[src/rtl/bf16_add_pipe.sv]
// Three-stage pipelined bfloat16 adder/subtractor with a valid/ready handshake.
// Stage 1 classifies and aligns, stage 2 adds magnitudes, stage 3 normalizes,
// rounds and selects special results. A single global stall holds all stages.
module bf16_add_pipe (
  input  logic        clk_i,
  input  logic        rst_ni,
  input  logic        in_valid_i,
  output logic        in_ready_o,
  input  logic [15:0] a_i,
  input  logic [15:0] b_i,
  input  logic        sub_i,
  output logic        out_valid_o,
  input  logic        out_ready_i,
  output logic [15:0] result_o
);

  logic advance;
  assign advance    = !out_valid_o || out_ready_i;
  assign in_ready_o = advance;

  // Stage 1 combinational: unpack, classify, order by magnitude, align.
  logic       sb_eff;
  logic [7:0] ea, eb, el, es, diff;
  logic [6:0] ma, mb, ml, ms;
  logic       a_nan, b_nan, a_inf, b_inf, a_big, sl, ss;
  logic [10:0] sig_l, sig_s_full, sig_s_al, lost;

  assign sb_eff = b_i[15] ^ sub_i;
  assign ea     = a_i[14:7];
  assign eb     = b_i[14:7];
  // Subnormals flush to zero but keep their sign.
  assign ma     = (ea == 8'd0) ? 7'd0 : a_i[6:0];
  assign mb     = (eb == 8'd0) ? 7'd0 : b_i[6:0];
  assign a_nan  = (ea == 8'hFF) && (a_i[6:0] != 7'd0);
  assign b_nan  = (eb == 8'hFF) && (b_i[6:0] != 7'd0);
  assign a_inf  = (ea == 8'hFF) && (a_i[6:0] == 7'd0);
  assign b_inf  = (eb == 8'hFF) && (b_i[6:0] == 7'd0);
  assign a_big  = {ea, ma} >= {eb, mb};
  assign sl     = a_big ? a_i[15] : sb_eff;
  assign ss     = a_big ? sb_eff : a_i[15];
  assign el     = a_big ? ea : eb;
  assign es     = a_big ? eb : ea;
  assign ml     = a_big ? ma : mb;
  assign ms     = a_big ? mb : ma;
  assign diff   = el - es;
  assign sig_l      = {el != 8'd0, ml, 3'b000};
  assign sig_s_full = {es != 8'd0, ms, 3'b000};

  // Right-shift the smaller significand; shifted-out ones fold into sticky.
  always_comb begin
    sig_s_al = 11'd0;
    lost     = 11'd0;
    if (diff >= 8'd11) begin
      sig_s_al = {10'd0, |sig_s_full};
    end else begin
      sig_s_al    = sig_s_full >> diff;
      lost        = sig_s_full & ~(11'h7FF << diff);
      sig_s_al[0] = sig_s_al[0] | (|lost);
    end
  end

  logic        s1_valid_q, s1_sign_l_q, s1_sign_s_q;
  logic [7:0]  s1_exp_q;
  logic [10:0] s1_sig_l_q, s1_sig_s_q;
  logic        s1_nan_q, s1_inf_q, s1_inf_sign_q, s1_zero_both_q, s1_zero_sign_q;

  // Stage 1 register: aligned operands plus special-case flags.
  always_ff @(posedge clk_i or negedge rst_ni) begin
    if (!rst_ni) begin
      s1_valid_q     <= 1'b0;
      s1_sign_l_q    <= 1'b0;
      s1_sign_s_q    <= 1'b0;
      s1_exp_q       <= 8'd0;
      s1_sig_l_q     <= 11'd0;
      s1_sig_s_q     <= 11'd0;
      s1_nan_q       <= 1'b0;
      s1_inf_q       <= 1'b0;
      s1_inf_sign_q  <= 1'b0;
      s1_zero_both_q <= 1'b0;
      s1_zero_sign_q <= 1'b0;
    end else if (advance) begin
      s1_valid_q     <= in_valid_i;
      s1_sign_l_q    <= sl;
      s1_sign_s_q    <= ss;
      s1_exp_q       <= el;
      s1_sig_l_q     <= sig_l;
      s1_sig_s_q     <= sig_s_al;
      s1_nan_q       <= a_nan || b_nan || (a_inf && b_inf && (a_i[15] != sb_eff));
      s1_inf_q       <= a_inf || b_inf;
      s1_inf_sign_q  <= a_inf ? a_i[15] : sb_eff;
      s1_zero_both_q <= (ea == 8'd0) && (eb == 8'd0);
      s1_zero_sign_q <= a_i[15] & sb_eff;
    end
  end

  // Stage 2 combinational: magnitude add or subtract (larger operand first).
  logic        eff_sub;
  logic [11:0] mag;
  assign eff_sub = s1_sign_l_q ^ s1_sign_s_q;
  assign mag     = eff_sub ? ({1'b0, s1_sig_l_q} - {1'b0, s1_sig_s_q})
                           : ({1'b0, s1_sig_l_q} + {1'b0, s1_sig_s_q});

  logic        s2_valid_q, s2_sign_q;
  logic [7:0]  s2_exp_q;
  logic [11:0] s2_mag_q;
  logic        s2_nan_q, s2_inf_q, s2_inf_sign_q, s2_zero_both_q, s2_zero_sign_q;

  // Stage 2 register: raw magnitude, result sign and forwarded flags.
  always_ff @(posedge clk_i or negedge rst_ni) begin
    if (!rst_ni) begin
      s2_valid_q     <= 1'b0;
      s2_sign_q      <= 1'b0;
      s2_exp_q       <= 8'd0;
      s2_mag_q       <= 12'd0;
      s2_nan_q       <= 1'b0;
      s2_inf_q       <= 1'b0;
      s2_inf_sign_q  <= 1'b0;
      s2_zero_both_q <= 1'b0;
      s2_zero_sign_q <= 1'b0;
    end else if (advance) begin
      s2_valid_q     <= s1_valid_q;
      s2_sign_q      <= s1_sign_l_q;
      s2_exp_q       <= s1_exp_q;
      s2_mag_q       <= mag;
      s2_nan_q       <= s1_nan_q;
      s2_inf_q       <= s1_inf_q;
      s2_inf_sign_q  <= s1_inf_sign_q;
      s2_zero_both_q <= s1_zero_both_q;
      s2_zero_sign_q <= s1_zero_sign_q;
    end
  end

  // Stage 3 combinational: normalize, round to nearest even, pick specials.
  logic [3:0]  lzc;
  logic [10:0] norm;
  logic [9:0]  exp_n, exp_r;
  logic [8:0]  sig_r;
  logic [6:0]  mant;
  logic        round_up, exp_le0, exp_ge255;
  logic [15:0] res_d;

  always_comb begin
    lzc = 4'd11;
    for (int i = 0; i <= 10; i++) begin
      if (s2_mag_q[i]) lzc = 4'(10 - i);
    end
    if (s2_mag_q[11]) begin
      norm  = {s2_mag_q[11:2], s2_mag_q[1] | s2_mag_q[0]};
      exp_n = {2'b00, s2_exp_q} + 10'd1;
    end else begin
      norm  = s2_mag_q[10:0] << lzc;
      exp_n = {2'b00, s2_exp_q} - {6'd0, lzc};
    end
    round_up  = norm[2] & (norm[1] | norm[0] | norm[3]);
    sig_r     = {1'b0, norm[10:3]} + {8'd0, round_up};
    exp_r     = sig_r[8] ? exp_n + 10'd1 : exp_n;
    mant      = sig_r[8] ? sig_r[7:1] : sig_r[6:0];
    exp_ge255 = !exp_r[9] && (exp_r >= 10'd255);
    exp_le0   = exp_r[9] || (exp_r == 10'd0);
    if (s2_nan_q) begin
      res_d = 16'h7FC0;
    end else if (s2_inf_q) begin
      res_d = {s2_inf_sign_q, 15'h7F80};
    end else if (s2_mag_q == 12'd0) begin
      // Only two signed zeros give -0; exact cancellation gives +0.
      res_d = s2_zero_both_q ? {s2_zero_sign_q, 15'd0} : 16'h0000;
    end else if (exp_ge255) begin
      res_d = {s2_sign_q, 15'h7F80};
    end else if (exp_le0) begin
      res_d = {s2_sign_q, 15'd0};
    end else begin
      res_d = {s2_sign_q, exp_r[7:0], mant};
    end
  end

  // Stage 3 register: the output itself, frozen while the consumer stalls.
  always_ff @(posedge clk_i or negedge rst_ni) begin
    if (!rst_ni) begin
      out_valid_o <= 1'b0;
      result_o    <= 16'h0000;
    end else if (advance) begin
      out_valid_o <= s2_valid_q;
      result_o    <= res_d;
    end
  end

endmodule

[config.mk]
export PLATFORM = ihp-sg13g2
export DESIGN_NAME = bf16_add_pipe
export DESIGN_NICKNAME = d
export VERILOG_FILES = /design/src/rtl/bf16_add_pipe.sv
export SDC_FILE = /design/constraint.sdc
export NUM_CORES = 1
export LEC_CHECK = 0
export ABC_AREA = 1
export ABC_CLOCK_PERIOD_IN_PS = 3000
export CAP_MARGIN = 0
export CORE_ASPECT_RATIO = 1.75
export CORE_MARGIN = 20
export CORE_UTILIZATION = 50
export DETAILED_ROUTE_END_ITERATION = 16
export DONT_BUFFER_PORTS = 1
export HOLD_SLACK_MARGIN = 0.06
export PLACE_DENSITY = 0.66
export SYNTH_ARGS = -nofsm -noshare
export SYNTH_HDL_FRONTEND = slang
export SYNTH_SLANG_ARGS = --single-unit
[constraint.sdc]
create_clock -name clk_i -period 3 [get_ports clk_i]
set_input_delay 0.45 -clock clk_i [delete_from_list [all_inputs] [get_ports clk_i]]
set_output_delay 0.45 -clock clk_i [all_outputs]
set_load 0.05 [all_outputs]
[ihp-sg13g2_excerpts/config.mk]
# Excerpt of ihp-sg13g2/config.mk
# The design's config.mk overrides what is set with ?=.
export DONT_USE_CELLS += \
sg13g2_lgcp_1 \
sg13g2_sighold \
sg13g2_slgcp_1 \
sg13g2_dfrbp_2
export CORE_MARGIN ?= 17.5
export PLACE_DENSITY ?= 0.65
export MIN_ROUTING_LAYER    ?= Metal2
export MAX_ROUTING_LAYER    ?= Metal5
[ihp-sg13g2_excerpts/tech.lef]
# Excerpt of ihp-sg13g2/lef/sg13g2_tech.lef
LAYER Metal2
  TYPE ROUTING ;
  DIRECTION VERTICAL ;
  PITCH 0.48 ;
  WIDTH 0.20 ;
END Metal2
LAYER Metal3
  TYPE ROUTING ;
  DIRECTION HORIZONTAL ;
  PITCH 0.42 ;
  WIDTH 0.20 ;
END Metal3
LAYER Metal4
  TYPE ROUTING ;
  DIRECTION VERTICAL ;
  PITCH 0.48 ;
  WIDTH 0.20 ;
END Metal4
LAYER Metal5
  TYPE ROUTING ;
  DIRECTION HORIZONTAL ;
  PITCH 0.42 ;
  WIDTH 0.20 ;
END Metal5
# Excerpt of ihp-sg13g2/lef/sg13g2_stdcell.lef
SITE CoreSite
  CLASS CORE ;
  SIZE 0.48 BY 3.78 ;
END CoreSite
[ihp-sg13g2_excerpts/setRC.tcl]
# Excerpt of ihp-sg13g2/setRC.tcl
# Resistance in kohm and capacitance in pF, per um of wire. Final timing uses extracted values instead.
set_layer_rc -layer Metal2 -resistance 2.53519E-03 -capacitance 1.69121E-04
set_layer_rc -layer Metal3 -resistance 1.54329E-03 -capacitance 1.82832E-04
set_layer_rc -layer Metal4 -resistance 6.31424E-04 -capacitance 1.66454E-04
set_layer_rc -layer Metal5 -resistance 6.84051E-04 -capacitance 8.57431E-05
set_wire_rc -signal -resistance 2.07259E-03 -capacitance 1.73072E-04
set_wire_rc -clock -resistance 2.48603E-03 -capacitance 1.44812E-04
[ihp-sg13g2_excerpts/cells.lib]
/* An excerpt, not the whole library; the values are those that the flow read. It holds, for a
   selection of cell families, the type with the most instances after synthesis of run 1. It also
   covers part of the worst setup path after layout of run 1. Delay tables are given for some arcs
   of that path, cut to the rows and columns near its slews and loads. Everything else is left out.
   */
/* ihp-sg13g2/lib/sg13g2_stdcell_typ_1p20V_25C.lib */
library (sg13g2_stdcell_typ_1p20V_25C) {
  delay_model : table_lookup;
  capacitive_load_unit (1,pf);
  leakage_power_unit : "1pW";
  time_unit : "1ns";
  voltage_unit : "1V";
  nom_temperature : 25;
  nom_voltage : 1.2;
  operating_conditions (sg13g2_stdcell_typ_1p20V_25C) {
    process : 1;
    temperature : 25;
    voltage : 1.2;
  }
  lu_table_template (TIMING_DELAY_7x7ds1) {
    variable_1 : input_net_transition;
    variable_2 : total_output_net_capacitance;
  }
  cell (sg13g2_a21oi_1) {
    area : 9.072;
    pin (Y) {
      direction : "output";
      function : "!((A1*A2)+B1)";
      timing () {
        related_pin : "A2";
        timing_sense : negative_unate;
        timing_type : combinational;
        cell_rise (TIMING_DELAY_7x7ds1) {
          index_1 ("0.0186, 0.0966, 0.174");
          index_2 ("0.001, 0.0234, 0.039");
          values ( \
            "0.0549455, 0.186451, 0.276798", \
            "0.0831245, 0.219637, 0.310125", \
            "0.100136, 0.247476, 0.338835" \
          );
        }
      }
    }
    pin (A1) {
      direction : "input";
      capacitance : 0.00301392;
    }
    pin (A2) {
      direction : "input";
      capacitance : 0.00304949;
    }
    pin (B1) {
      direction : "input";
      capacitance : 0.00287829;
    }
  }
  cell (sg13g2_buf_8) {
    area : 23.5872;
    pin (X) {
      direction : "output";
      function : "A";
      timing () {
        related_pin : "A";
        timing_sense : positive_unate;
        timing_type : combinational;
        cell_rise (TIMING_DELAY_7x7ds1) {
          index_1 ("0.0186, 0.0966, 0.174");
          index_2 ("0.001, 0.1872");
          values ( \
            "0.0558704, 0.128711", \
            "0.0936785, 0.167695", \
            "0.118276, 0.194256" \
          );
        }
      }
    }
    pin (A) {
      direction : "input";
      capacitance : 0.00856578;
    }
  }
  cell (sg13g2_dfrbpq_1) {
    area : 48.9888;
    cell_leakage_power : 510.516;
    pin (Q) {
      direction : "output";
      function : "IQ";
    }
    pin (CLK) {
      direction : "input";
      capacitance : 0.00276968;
    }
    pin (D) {
      direction : "input";
      capacitance : 0.00141962;
    }
    pin (RESET_B) {
      direction : "input";
      capacitance : 0.00508666;
    }
    ff (IQ,IQN) {
      clear : "RESET_B'";
      clocked_on : "CLK";
      next_state : "D";
    }
  }
  cell (sg13g2_dfrbpq_2) {
    area : 50.8032;
    pin (Q) {
      direction : "output";
      function : "IQ";
      timing () {
        related_pin : "CLK";
        timing_sense : non_unate;
        timing_type : rising_edge;
        cell_rise (TIMING_DELAY_7x7ds1) {
          index_1 ("0.0186, 0.0966");
          index_2 ("0.001, 0.0468, 0.078");
          values ( \
            "0.167479, 0.239245, 0.282804", \
            "0.205028, 0.276785, 0.320311" \
          );
        }
      }
    }
    pin (CLK) {
      direction : "input";
      capacitance : 0.00277906;
    }
    pin (D) {
      direction : "input";
      capacitance : 0.00142328;
    }
    pin (RESET_B) {
      direction : "input";
      capacitance : 0.00513072;
    }
    ff (IQ,IQN) {
      clear : "RESET_B'";
      clocked_on : "CLK";
      next_state : "D";
    }
  }
  cell (sg13g2_inv_1) {
    area : 5.4432;
    cell_leakage_power : 63.0032;
    pin (Y) {
      direction : "output";
      function : "!(A)";
    }
    pin (A) {
      direction : "input";
      capacitance : 0.00286745;
    }
  }
  cell (sg13g2_inv_4) {
    area : 10.8864;
    pin (Y) {
      direction : "output";
      function : "!(A)";
      timing () {
        related_pin : "A";
        timing_sense : negative_unate;
        timing_type : combinational;
        cell_fall (TIMING_DELAY_7x7ds1) {
          index_1 ("0.0186, 0.0966");
          index_2 ("0.001, 0.0936");
          values ( \
            "0.0162646, 0.0721143", \
            "0.0319803, 0.117677" \
          );
        }
      }
    }
    pin (A) {
      direction : "input";
      capacitance : 0.0112211;
    }
  }
  cell (sg13g2_nand2_1) {
    area : 7.2576;
    cell_leakage_power : 81.2456;
    pin (Y) {
      direction : "output";
      function : "!(A*B)";
    }
    pin (A) {
      direction : "input";
      capacitance : 0.00288593;
    }
    pin (B) {
      direction : "input";
      capacitance : 0.00297812;
    }
  }
  cell (sg13g2_nand2_2) {
    area : 10.8864;
    pin (Y) {
      direction : "output";
      function : "!(A*B)";
      timing () {
        related_pin : "A";
        timing_sense : negative_unate;
        timing_type : combinational;
        cell_rise (TIMING_DELAY_7x7ds1) {
          index_1 ("0.0186, 0.0966");
          index_2 ("0.001, 0.0468");
          values ( \
            "0.0204448, 0.0866931", \
            "0.0389719, 0.129352" \
          );
        }
      }
    }
    pin (A) {
      direction : "input";
      capacitance : 0.00559162;
    }
    pin (B) {
      direction : "input";
      capacitance : 0.00571313;
    }
  }
  cell (sg13g2_nor2_1) {
    area : 7.2576;
    cell_leakage_power : 82.9235;
    pin (Y) {
      direction : "output";
      function : "!(A+B)";
    }
    pin (A) {
      direction : "input";
      capacitance : 0.00304068;
    }
    pin (B) {
      direction : "input";
      capacitance : 0.00291906;
    }
  }
  cell (sg13g2_nor2_2) {
    area : 10.8864;
    pin (Y) {
      direction : "output";
      function : "!(A+B)";
      timing () {
        related_pin : "A";
        timing_sense : negative_unate;
        timing_type : combinational;
        cell_rise (TIMING_DELAY_7x7ds1) {
          index_1 ("0.0186, 0.0966");
          index_2 ("0.001, 0.0234");
          values ( \
            "0.0393946, 0.106203", \
            "0.0627281, 0.136898" \
          );
        }
      }
    }
    pin (A) {
      direction : "input";
      capacitance : 0.00580332;
    }
    pin (B) {
      direction : "input";
      capacitance : 0.00560432;
    }
  }
  cell (sg13g2_nor3_2) {
    area : 16.3296;
    pin (Y) {
      direction : "output";
      function : "!(A+B+C)";
      timing () {
        related_pin : "C";
        timing_sense : negative_unate;
        timing_type : combinational;
        cell_rise (TIMING_DELAY_7x7ds1) {
          index_1 ("0.0186, 0.0966");
          index_2 ("0.001, 0.0468, 0.078");
          values ( \
            "0.0462979, 0.253526, 0.390759", \
            "0.0695274, 0.282839, 0.420789" \
          );
        }
      }
    }
    pin (A) {
      direction : "input";
      capacitance : 0.00575969;
    }
    pin (B) {
      direction : "input";
      capacitance : 0.0057518;
    }
    pin (C) {
      direction : "input";
      capacitance : 0.00557185;
    }
  }
  cell (sg13g2_o21ai_1) {
    area : 9.072;
    cell_leakage_power : 126.64;
    pin (Y) {
      direction : "output";
      function : "!((A1+A2)*B1)";
    }
    pin (A1) {
      direction : "input";
      capacitance : 0.00337155;
    }
    pin (A2) {
      direction : "input";
      capacitance : 0.0033406;
    }
    pin (B1) {
      direction : "input";
      capacitance : 0.00320963;
    }
  }
}
# Use of the excerpt's cells after synthesis of run 1
# synth_cell_usage
cell_type	n	area_um2
nand2_1	204	1480.6
nor2_1	131	950.7
inv_1	126	685.8
o21ai_1	90	816.5
dfrbpq_1	79	3870.1
a21oi_1	71	644.1
nand2_2	43	468.1
nor2_2	5	54.4
nor3_2	4	65.3
buf_8	3	70.8
inv_4	1	10.9
types not in the excerpt (20)	239	2501.6
total	996	11619.0

# Slew, load and delay along the final worst setup path of run 1
# Extracted parasitics: loads include the wires, and delays are computed at the effective capacitance, not at the whole load.
# layout_launch
path_kind	register to register
launch_clock_arrival_ns	0.2914
# layout_arcs
cell_type	arc	edge_in_out	input_wire_delay_ns	input_transition_ns	fanout	load_cap_pF	arc_delay_ns	t_out_ns
dfrbpq_2	CLK to Q	rise to rise	0.0000	0.0275	3	0.0291	0.2152	0.5066
inv_4	A to Y	rise to fall	0.0010	0.0702	2	0.0096	0.0337	0.5413
nand2_2	A to Y	fall to rise	0.0000	0.0218	1	0.0062	0.0288	0.5701
nand2_2	A to Y	rise to fall	0.0000	0.0332	1	0.0060	0.0432	0.6133
nand2_2	A to Y	fall to rise	0.0000	0.0323	1	0.0066	0.0322	0.6456
nand2_2	A to Y	rise to fall	0.0001	0.0296	1	0.0080	0.0465	0.6921
nand2_2	A to Y	fall to rise	0.0001	0.0376	1	0.0070	0.0344	0.7266
nand2_2	A to Y	rise to fall	0.0000	0.0351	1	0.0068	0.0454	0.7721
nand2_2	A to Y	fall to rise	0.0000	0.0357	1	0.0067	0.0334	0.8056
nand2_2	A to Y	rise to fall	0.0000	0.0368	2	0.0096	0.0524	0.8580
nand2_2	A to Y	fall to rise	0.0001	0.0474	4	0.0277	0.0707	0.9288
buf_8	A to X	rise to rise	0.0007	0.0714	8	0.0393	0.0961	1.0256
[... 8 more ...]	n/a	n/a	n/a	n/a	n/a	n/a	n/a	n/a
nor3_2	A to Y	fall to rise	0.0002	0.1708	3	0.0140	0.1695	1.9242
nand4_1	C to Y	rise to fall	0.0002	0.1260	1	0.0039	0.1356	2.0599
buf_2	A to X	fall to fall	0.0000	0.0938	3	0.0172	0.1180	2.1780
nor3_2	C to Y	fall to rise	0.0003	0.0399	2	0.0088	0.0880	2.2663
nand3_1	A to Y	rise to fall	0.0001	0.0916	1	0.0042	0.0888	2.3553
buf_4	A to X	fall to fall	0.0000	0.0767	3	0.0217	0.1047	2.4600
nand3_1	B to Y	fall to rise	0.0004	0.0321	1	0.0039	0.0429	2.5034
nor2_1	B to Y	rise to fall	0.0000	0.0443	1	0.0071	0.0452	2.5486
nor2_2	A to Y	fall to rise	0.0001	0.0362	3	0.0172	0.0941	2.6428
buf_8	A to X	rise to rise	0.0003	0.0926	8	0.0455	0.1091	2.7522
nand3_1	A to Y	rise to fall	0.0009	0.0375	1	0.0139	0.1298	2.8828
a21oi_1	A2 to Y	fall to rise	0.0003	0.1344	1	0.0018	0.0964	2.9795
# layout_path_end
arrival_ns	2.9796
required_ns	3.1803
slack_ns	0.2007

==> flow_summary.json, run 1 <==
{
  "synth_area_leaders": "dfrbpq_1, nand2_1, nor2_1, o21ai_1, inv_1",
  "clk_pin_slew_worst_paths_ps": 30,
  "tap-cell-count": 0,
  "cts_max_path_buffers": 2,
  "gp_congestion": 0.535,
  "grt.metal3_usage_pct": 10.5,
  "drive_above_1_share_pct": 9.77,
  "die_area_mm2": 0.0375,
  "skew_ps": 15.6,
  "drv_fanout": 1,
  "synth_ff_type": "dfrbpq_1",
  "ios": 55,
  "grt_pass1_vias": 6024,
  "die_w_um": 155,
  "relSlewSlack_pct": 79.6,
  "tightest_slew_ps": 513,
  "dr.pass1.iters": 4,
  "crit_arrival_ps": 2980,
  "synthCells": 996,
  "drt-vias-per-instance": 6.07,
  "grt_pass1_wl_um": 38500,
  "hpwl_um": 20100,
  "clock.fmax_ghz": 0.357,
  "yosysSeqAreaShare_pct": 33.3,
  "worstPathMaxFanout": 8,
  "status": "finished with violations",
  "cts_tree": "done",
  "vias": 6651,
  "start_util_pct": 51.5,
  "antenna_cells": 0,
  "violations": "fanout limit",
  "slew_violations": 0,
  "dp_slack_ps": 6.16,
  "synth.distinct_cells": 31,
  "fin_ws_ps": 201,
  "insertion_delay_ps": 300,
  "synth_most_common_cell": "nand2_1",
  "area_delta_synth_final_pct": 12.2,
  "drt_wl_total_um": 24500,
  "cts-root-buf": "buf_8",
  "synth_top_area_share_pct": 33.3,
  "ir_drop_uv": 8240,
  "slowest_delay_ps": 220,
  "overflow": 0,
  "cp_slowest_cell": "dfrbpq_2",
  "wl_per_cell_um": 22.4,
  "setup_viol": 0,
  "drc_errors": 0,
  "row_count": 52,
  "syn_avg_cell_area_um2": 11.7,
  "power_density_mw_per_mm2": 369,
  "synth_nets": 1033,
  "yosys.area.top_type": "dfrbpq_1",
  "grt_use_metal4_pct": 0.756,
  "initialDrtViolationCount": 514,
  "die_height_um": 242,
  "grt_max_degree": 80,
  "cp.required_ps": 3180,
  "ys_warn_count": 1,
  "grtUsagemetal2_pct": 26.9,
  "finalSetupTns_ps": 0,
  "critical_path_class": "reg -> reg",
  "cts_num_sinks": 79,
  "antenna_found_initial": 0,
  "gr-max-usage-layer": "Metal2",
  "finalCritPeriodShare_pct": 93.3,
  "leakage_nw": 645,
  "worst_path_most_repeated_cell": "nand2_2",
  "rsz0062_at_grt": "true",
  "period_needed_ps": 2800,
  "cts_made_buffers": 17,
  "synth_area_mm2": 0.0116,
  "ant_nets": 0,
  "crit_path_start_kind": "flip-flop",
  "finalHoldViolCount": 0,
  "cp-end-kind": "flip-flop",
  "synth_commonest_cells": "nand2_1, nor2_1, inv_1, o21ai_1, dfrbpq_1",
  "synth-seq-cells": 79,
  "fin_nets": 1133,
  "hold_path.class": "in -> async",
  "core_area_mm2": 0.0225,
  "htree_levels": 4,
  "grt_usage_pct": 9.03,
  "maxCapViolations": 0,
  "io_buffer_count": 0
}
==> final timing paths <==
| path | from | to | slack [ps] | cells after the start |
|---|---|---|---|---|
| hold reg to reg | s2_inf_sign_q | s2_inf_sign_q | 290 | 2 |
| setup reg to reg | s2_mag_q[1] | result_o[6] | 200 | 31 |
| hold / removal | rst_ni | result_o[6] | 250 | 0 |
| min in group clk_i | s2_inf_sign_q | s2_inf_sign_q | 290 | 2 |
| max in group asynchronous | rst_ni | s1_sig_s_q[1] | 2680 | 0 |
| setup / recovery | s2_mag_q[1] | result_o[6] | 200 | 31 |
==> state kept, by name (all words and copies together), names as in the netlist, 8 cells and up <==
signal,count
s1_exp_q,8
s2_mag_q,12
s2_exp_q,8
s1_sig_l_q,8
result_o,16
s1_sig_s_q,11
==> worst max-delay path: cells and delay by family (launching register included) <==
kind            cells  cell delay (ps)
simple gates       24             1840
buf+inv             6              530
flops               1              220
compound gates      1              100
==> where the power goes <==
group	switching, W	internal, W
logic	0.000936	0.000621
clock network	0.000337	0.000798
registers	0.000304	0.00181
==> cell families after synthesis <==
group / share of synthesized area [%]
and+or+nand+nor: 37.7
muxes: 1.25
xor gates and xnor gates: 4.37
DFF: 33.3
buffers and inverters: 9.10
AOI/OAI and AO/OA: 14.3
==> per-layer routing <==
metal / routed length [um] / part of all wire, %
Metal2: 14300 / 58
Metal3: 8110 / 33
Metal4: 2120 / 8.6
Metal5: 0 / 0
==> cells in the final DEF, fill, tap and decap left out, types with 5 or more instances in the layout <==
cell type / n
o21ai_1: 90
dfrbpq_1: 77
nand4_1: 6
xor2_1: 9
buf_8: 6
a21oi_1: 71
xnor2_1: 26
nor2_2: 8
nor4_1: 7
a22oi_1: 12
nand3_1: 69
buf_1: 99
and2_1: 7
buf_16: 16
nand2_2: 51
buf_2: 11
nor2b_1: 15
nand2_1: 196
nand2b_1: 17
nand3b_1: 5
nor3_1: 13
nor2_1: 128
mux2_1: 8
inv_1: 126
==> metrics by stage <==
| stage | instance area [um2] | total power, W | hold WS (ps) | std cells | util [%] |
|---|---|---|---|---|---|
| CTS | 12800 | 0.00477 | 269 | 1079 | 57.0 |
| finish | 13000 | 0.00480 | 252 | 1095 | 57.8 |
| global placement | 12100 | 0.00361 | 278 | 1061 | 53.6 |
| floorplan | 11600 | 0.00322 | 266 | 996 | - |
| detailed placement | 12100 | 0.00362 | 286 | 1061 | 53.6 |
| global route | 13000 | 0.00509 | 242 | 1095 | 57.8 |
==> timing repair <==
action / 4_1_cts / 5_1_grt
setup buffers: 0 / 16
hold buffers: 0 / 0
hold endpoints to repair: 0 / 0
resized for setup: 0 / 20
endpoints found under the setup margin: 0 / 19
==> layout make-up <==
type	count	area, um2
inverters	130	720
multi-input cells	752	6740
clock buffers	17	749
repair buffers	116	951
fillers	1375	9510
flip-flops and latches	79	3870
clock inverters	1	5.44
Power figures use the tool's default switching activity.
==> run 2, diff against run 1 <==
==> constraint.sdc (replaced) <==
create_clock -name clk_i -period 3 [get_ports clk_i]
set_input_delay 0.45 -clock clk_i [delete_from_list [all_inputs] [get_ports clk_i]]
set_output_delay 0.45 -clock clk_i [all_outputs]
set_load 0.005 [all_outputs]
==> flow_summary.json, run 2 (synthesized netlist as in run 1, its figures left out) <==
{
  "critPathBufInv": 5,
  "drv_fanout": 1,
  "area_delta_synth_final_pct": 11.2,
  "internal_power_w": 0.00320,
  "slew_violations": 0,
  "power_density_mw_per_mm2": 357,
  "setup_viol": 0,
  "crit_arrival_ps": 2990,
  "combPwrFrac_pct": 32.7,
  "cp.required_ps": 3180,
  "maxCapViolations": 0,
  "grt_pass1_wl_um": 38100,
  "initialDrtViolationCount": 483,
  "dp_slack_ps": -26.5,
  "dr.pass1.iters": 5,
  "die_w_um": 155,
  "period_needed_ps": 2820,
  "grt_max_degree": 80,
  "ctsHoldBuffers": 0,
  "clock.fmax_ghz": 0.355,
  "cp_slowest_cell": "dfrbpq_2",
  "status": "finished with violations",
  "core_area_mm2": 0.0225,
  "crit_path_start_kind": "flip-flop",
  "relSlewSlack_pct": 81.9,
  "critPathTopFamily": "simple AND/OR/NAND/NOR gates",
  "htree_levels": 4,
  "drt_wl_total_um": 24100,
  "worst_path_most_repeated_cell": "nand2_2",
  "largest-register": "result_o",
  "tightest_slew_ps": 453,
  "largest_reg_flops": 16,
  "clk_pin_slew_worst_paths_ps": 30,
  "drive_above_1_share_pct": 9.32,
  "insertion_delay_ps": 300,
  "io_buffer_count": 0,
  "cts_num_sinks": 79,
  "gp_congestion": 0.539,
  "ios": 55,
  "antenna_cells": 0,
  "overflow": 0,
  "drc_errors": 0,
  "row_count": 52,
  "finalHoldViolCount": 0,
  "critical_path_class": "reg -> reg",
  "fin_ws_ps": 182,
  "ant_nets": 0,
  "cts_made_buffers": 17,
  "start_util_pct": 51.5,
  "die_height_um": 242,
  "wl_per_cell_um": 22.3,
  "finalCritPeriodShare_pct": 93.9,
  "skew_ps": 9.32,
  "grt_usage_pct": 8.94,
  "fin_nets": 1122,
  "hpwl_um": 19900,
  "ir_drop_uv": 6800,
  "vias": 6592,
  "p_total_w": 0.00461,
  "drt-vias-per-instance": 6.08,
  "switching_share_pct": 30.5,
  "grt_pass1_vias": 5878,
  "top_regs": "result_o x16, s2_mag_q x12, s1_sig_s_q x11",
  "p_switching_w": 0.00140,
  "cts_max_path_buffers": 2,
  "die_area_mm2": 0.0375,
  "slowest_delay_ps": 210,
  "most-common-layout-cells": "nand2_1, nor2_1, inv_1, o21ai_1, buf_1",
  "finalSetupTns_ps": 0,
  "violations": "fanout limit",
  "leakage_nw": 651,
  "final_common_cell": "nand2_1",
  "antenna_found_initial": 0,
  "cts_tree": "done",
  "cp-end-kind": "flip-flop",
  "power.share.sequential_pct": 42.6,
  "postLayoutCoreUtil_pct": 57.3,
  "n_fill_cell": 1369,
  "tap-cell-count": 0,
  "worstPathMaxFanout": 8,
  "pwr-share-clk_pct": 24.7,
  "hold_path.class": "in -> async",
  "cts-root-buf": "buf_8"
}
## run 2: cell types whose count changed in the layout (fill, tap and decap cells not counted), moves of 2 or more
cell,change
nand2_2,-6
buf_1,-11
nand2_1,+6
buf_4,+3
buf_8,-2
## run 2: layout make-up
| class | count | area [um2] | share of cell area [%] |
|---|---|---|---|
| multi-input cells | 752 | 6710 | 51.9 |
| flip-flops and latches | 79 | 3880 | 30.0 |
| repair buffers | 105 | 858 | 6.64 |
| clock buffers | 17 | 749 | 5.80 |
| inverters | 130 | 720 | 5.58 |
| clock inverters | 1 | 5.44 | 0.0421 |
## run 2: per-layer routing
metal	up-vias	routed length [um]	global-route usage [%]
Metal3	242	8110	10.4
Metal4	2	1950	0.732
Metal2	2914	14100	26.8
Metal5	-	3	0
Metal1	3434	-	-
## run 2: timing repair
item | 4_1_cts | 5_1_grt
gates resized for setup | 0 | 16
setup endpoints to repair | 0 | 24
setup buffers | 0 | 8
## run 2: final timing paths
kind                       cells past startpoint          start  slack [ps]             to
max                                           31    s2_mag_q[1]         180   result_o[14]
min                                            0         rst_ni         260   result_o[12]
max reg2reg                                   31    s2_mag_q[1]         180   result_o[14]
min reg2reg                                    2  s2_inf_sign_q         290  s2_inf_sign_q
max in group asynchronous                      0         rst_ni        2680    s1_exp_q[0]
min in group clk_i                             2  s2_inf_sign_q         290  s2_inf_sign_q
## run 2: through the flow
| stage | instance area (um2) | hold WS [ps] | cells |
|---|---|---|---|
| global route | 12900 | 263 | 1084 |
| detailed placement | 12000 | 281 | 1058 |
| finish | 12900 | 257 | 1084 |
| floorplan | 11600 | 266 | 996 |
| global placement | 12000 | 282 | 1058 |
| CTS | 12800 | 268 | 1076 |
## run 2: power by group through the flow
stage	combinational, W	sequential (W)	clock, W
6_report	0.00151	0.00196	0.00114
5_1_grt	0.00169	0.00200	0.00120
4_1_cts	0.00148	0.00197	0.00116
3_5_place_dp	0.00147	0.00198	0
3_3_place_gp	0.00146	0.00198	0
2_1_floorplan	0.00116	0.00191	0
==> run 3, diff against run 2 <==
- ABC_CLOCK_PERIOD_IN_PS: 3000 -> 2700
- clock period: 3 -> 2.7 ns (I/O delays scaled with it)
==> flow_summary.json, run 3 (synthesized netlist as in run 1, its figures left out) <==
{
  "status": "finished with violations",
  "violations": "fanout limit, setup timing",
  "top_regs": "result_o x16, s2_mag_q x12, s1_sig_s_q x11",
  "cp.required_ps": 2860,
  "relSlewSlack_pct": 81.0,
  "dp_slack_ps": -245,
  "cts_num_sinks": 79,
  "ant_nets": 0,
  "worstPathMaxFanout": 8,
  "slew_violations": 0,
  "largest_reg_flops": 16,
  "grt_usage_pct": 9.26,
  "cp_slowest_cell": "dfrbpq_2",
  "io_buffer_count": 0,
  "crit_path_start_kind": "flip-flop",
  "final_cells": 1231,
  "initialDrtViolationCount": 551,
  "place_inst": 1187,
  "cp-end-kind": "flip-flop",
  "clock.fmax_ghz": 0.358,
  "ir_drop_uv": 8780,
  "grt_max_degree": 80,
  "insertion_delay_ps": 300,
  "vias": 7096,
  "fin_nets": 1269,
  "drt-vias-per-instance": 5.76,
  "drive_above_1_share_pct": 12.3,
  "cts_tree": "done",
  "die_height_um": 242,
  "p_total_w": 0.00540,
  "core_area_mm2": 0.0225,
  "power_density_mw_per_mm2": 379,
  "drc_errors": 0,
  "dr_wl_metal3_um": 8120,
  "cts_max_path_buffers": 2,
  "gp_congestion": 0.541,
  "tightest_slew_ps": 476,
  "wl_metal2_um": 14700,
  "finalCritPeriodShare_pct": 104,
  "fin_ws_ps": -94.9,
  "start_util_pct": 51.5,
  "die_area_mm2": 0.0375,
  "ios": 55,
  "grt_pass1_wl_um": 39500,
  "drv_fanout": 1,
  "worst_path_most_repeated_cell": "nand2_2",
  "leakage_nw": 585,
  "row_count": 52,
  "finalSetupTns_ps": -1030,
  "hpwl_um": 20700,
  "largest-register": "result_o",
  "maxCapViolations": 0,
  "grt_pass1_vias": 6256,
  "tap-cell-count": 0,
  "final_common_cell": "buf_1",
  "overflow": 0,
  "wl_per_cell_um": 20.7,
  "crit_arrival_ps": 2960,
  "drt_wl_total_um": 25400,
  "antenna_found_initial": 0,
  "die_w_um": 155,
  "cts-root-buf": "buf_8",
  "finalHoldViolCount": 0,
  "cts_made_buffers": 17,
  "area_delta_synth_final_pct": 22.4,
  "hold_path.class": "in -> async",
  "skew_ps": 8.64,
  "critical_path_class": "reg -> reg",
  "clk_pin_slew_worst_paths_ps": 30,
  "rsz0062_at_grt": "true",
  "route.metal4.wl_um": 2650,
  "most-common-layout-cells": "buf_1, nand2_1, inv_1, nor2_1, o21ai_1",
  "slowest_delay_ps": 200,
  "htree_levels": 4,
  "setup_viol": 15,
  "period_needed_ps": 2790,
  "dr.pass1.iters": 5,
  "antenna_cells": 0
}
==> run 3: cell count changes in the layout (fill, tap and decap cells not counted), moves of 4 or more <==
| cell | before | now |
|---|---|---|
| nor2_1 | 129 | 124 |
| nand2_2 | 45 | 76 |
| nor2_2 | 7 | 12 |
| nand2_1 | 202 | 171 |
| buf_2 | 10 | 17 |
| buf_8 | 4 | 8 |
| buf_1 | 88 | 226 |
==> run 3: layer usage <==
metal | track usage, % | share of wire, % | up-vias
Metal3 | 10.4 | 32 | 301
Metal5 | 0 | 0.047 | -
Metal4 | 1.11 | 10 | 2
Metal2 | 27.9 | 58 | 3061
Metal1 | - | - | 3732
==> run 3: area by class of cell <==
cell class                      count  area, um2
Sequential cell                    79       3870
Fill cell                        1313       8330
Clock buffer                       17        749
Timing Repair Buffer              252       1990
Inverter                          130        722
Clock inverter                      1       5.44
Multi-Input combinational cell    752       6890
==> run 3: stage by stage <==
step / util (%) / hold slack (ps) / area (um2)
3_5_place_dp: 57.9 / 284 / 13000
2_1_floorplan: - / 266 / 11600
3_3_place_gp: 57.9 / 279 / 13000
4_1_cts: 61.7 / 209 / 13900
5_1_grt: 63.1 / 208 / 14200
6_report: 63.1 / 208 / 14200
==> run 3: final timing paths <==
kind / slack [ps] / end / start / cells after the start
max: -90 / result_o[4] / s2_mag_q[1] / 32
min: 210 / result_o[15] / rst_ni / 0
max reg2reg: -90 / result_o[4] / s2_mag_q[1] / 32
min reg2reg: 290 / s2_inf_sign_q / s2_inf_sign_q / 2
max in group asynchronous: 2430 / s1_exp_q[5] / rst_ni / 0
min in group clk_i: 250 / s1_valid_q / in_valid_i / 1
==> run 3: critical path: cells and delay by family (launching register included) <==
kind	cells	cell delay, ps
buf+inv	7	630
simple gates	24	1720
compound gates	1	120
flops	1	200
==> run 3: timing repair <==
action,CTS,global route
setup endpoints to repair,15,26
resized for setup,16,46
endpoints found under the hold margin,0,0
setup buffers,8,18
pin swaps,8,31
hold buffers,0,0
==> run 3: where the power goes <==
| group | switching, W | internal [W] |
|---|---|---|
| registers | 0.000147 | 0.00200 |
| clock network | 0.000373 | 0.000886 |
| logic | 0.00115 | 0.000839 |
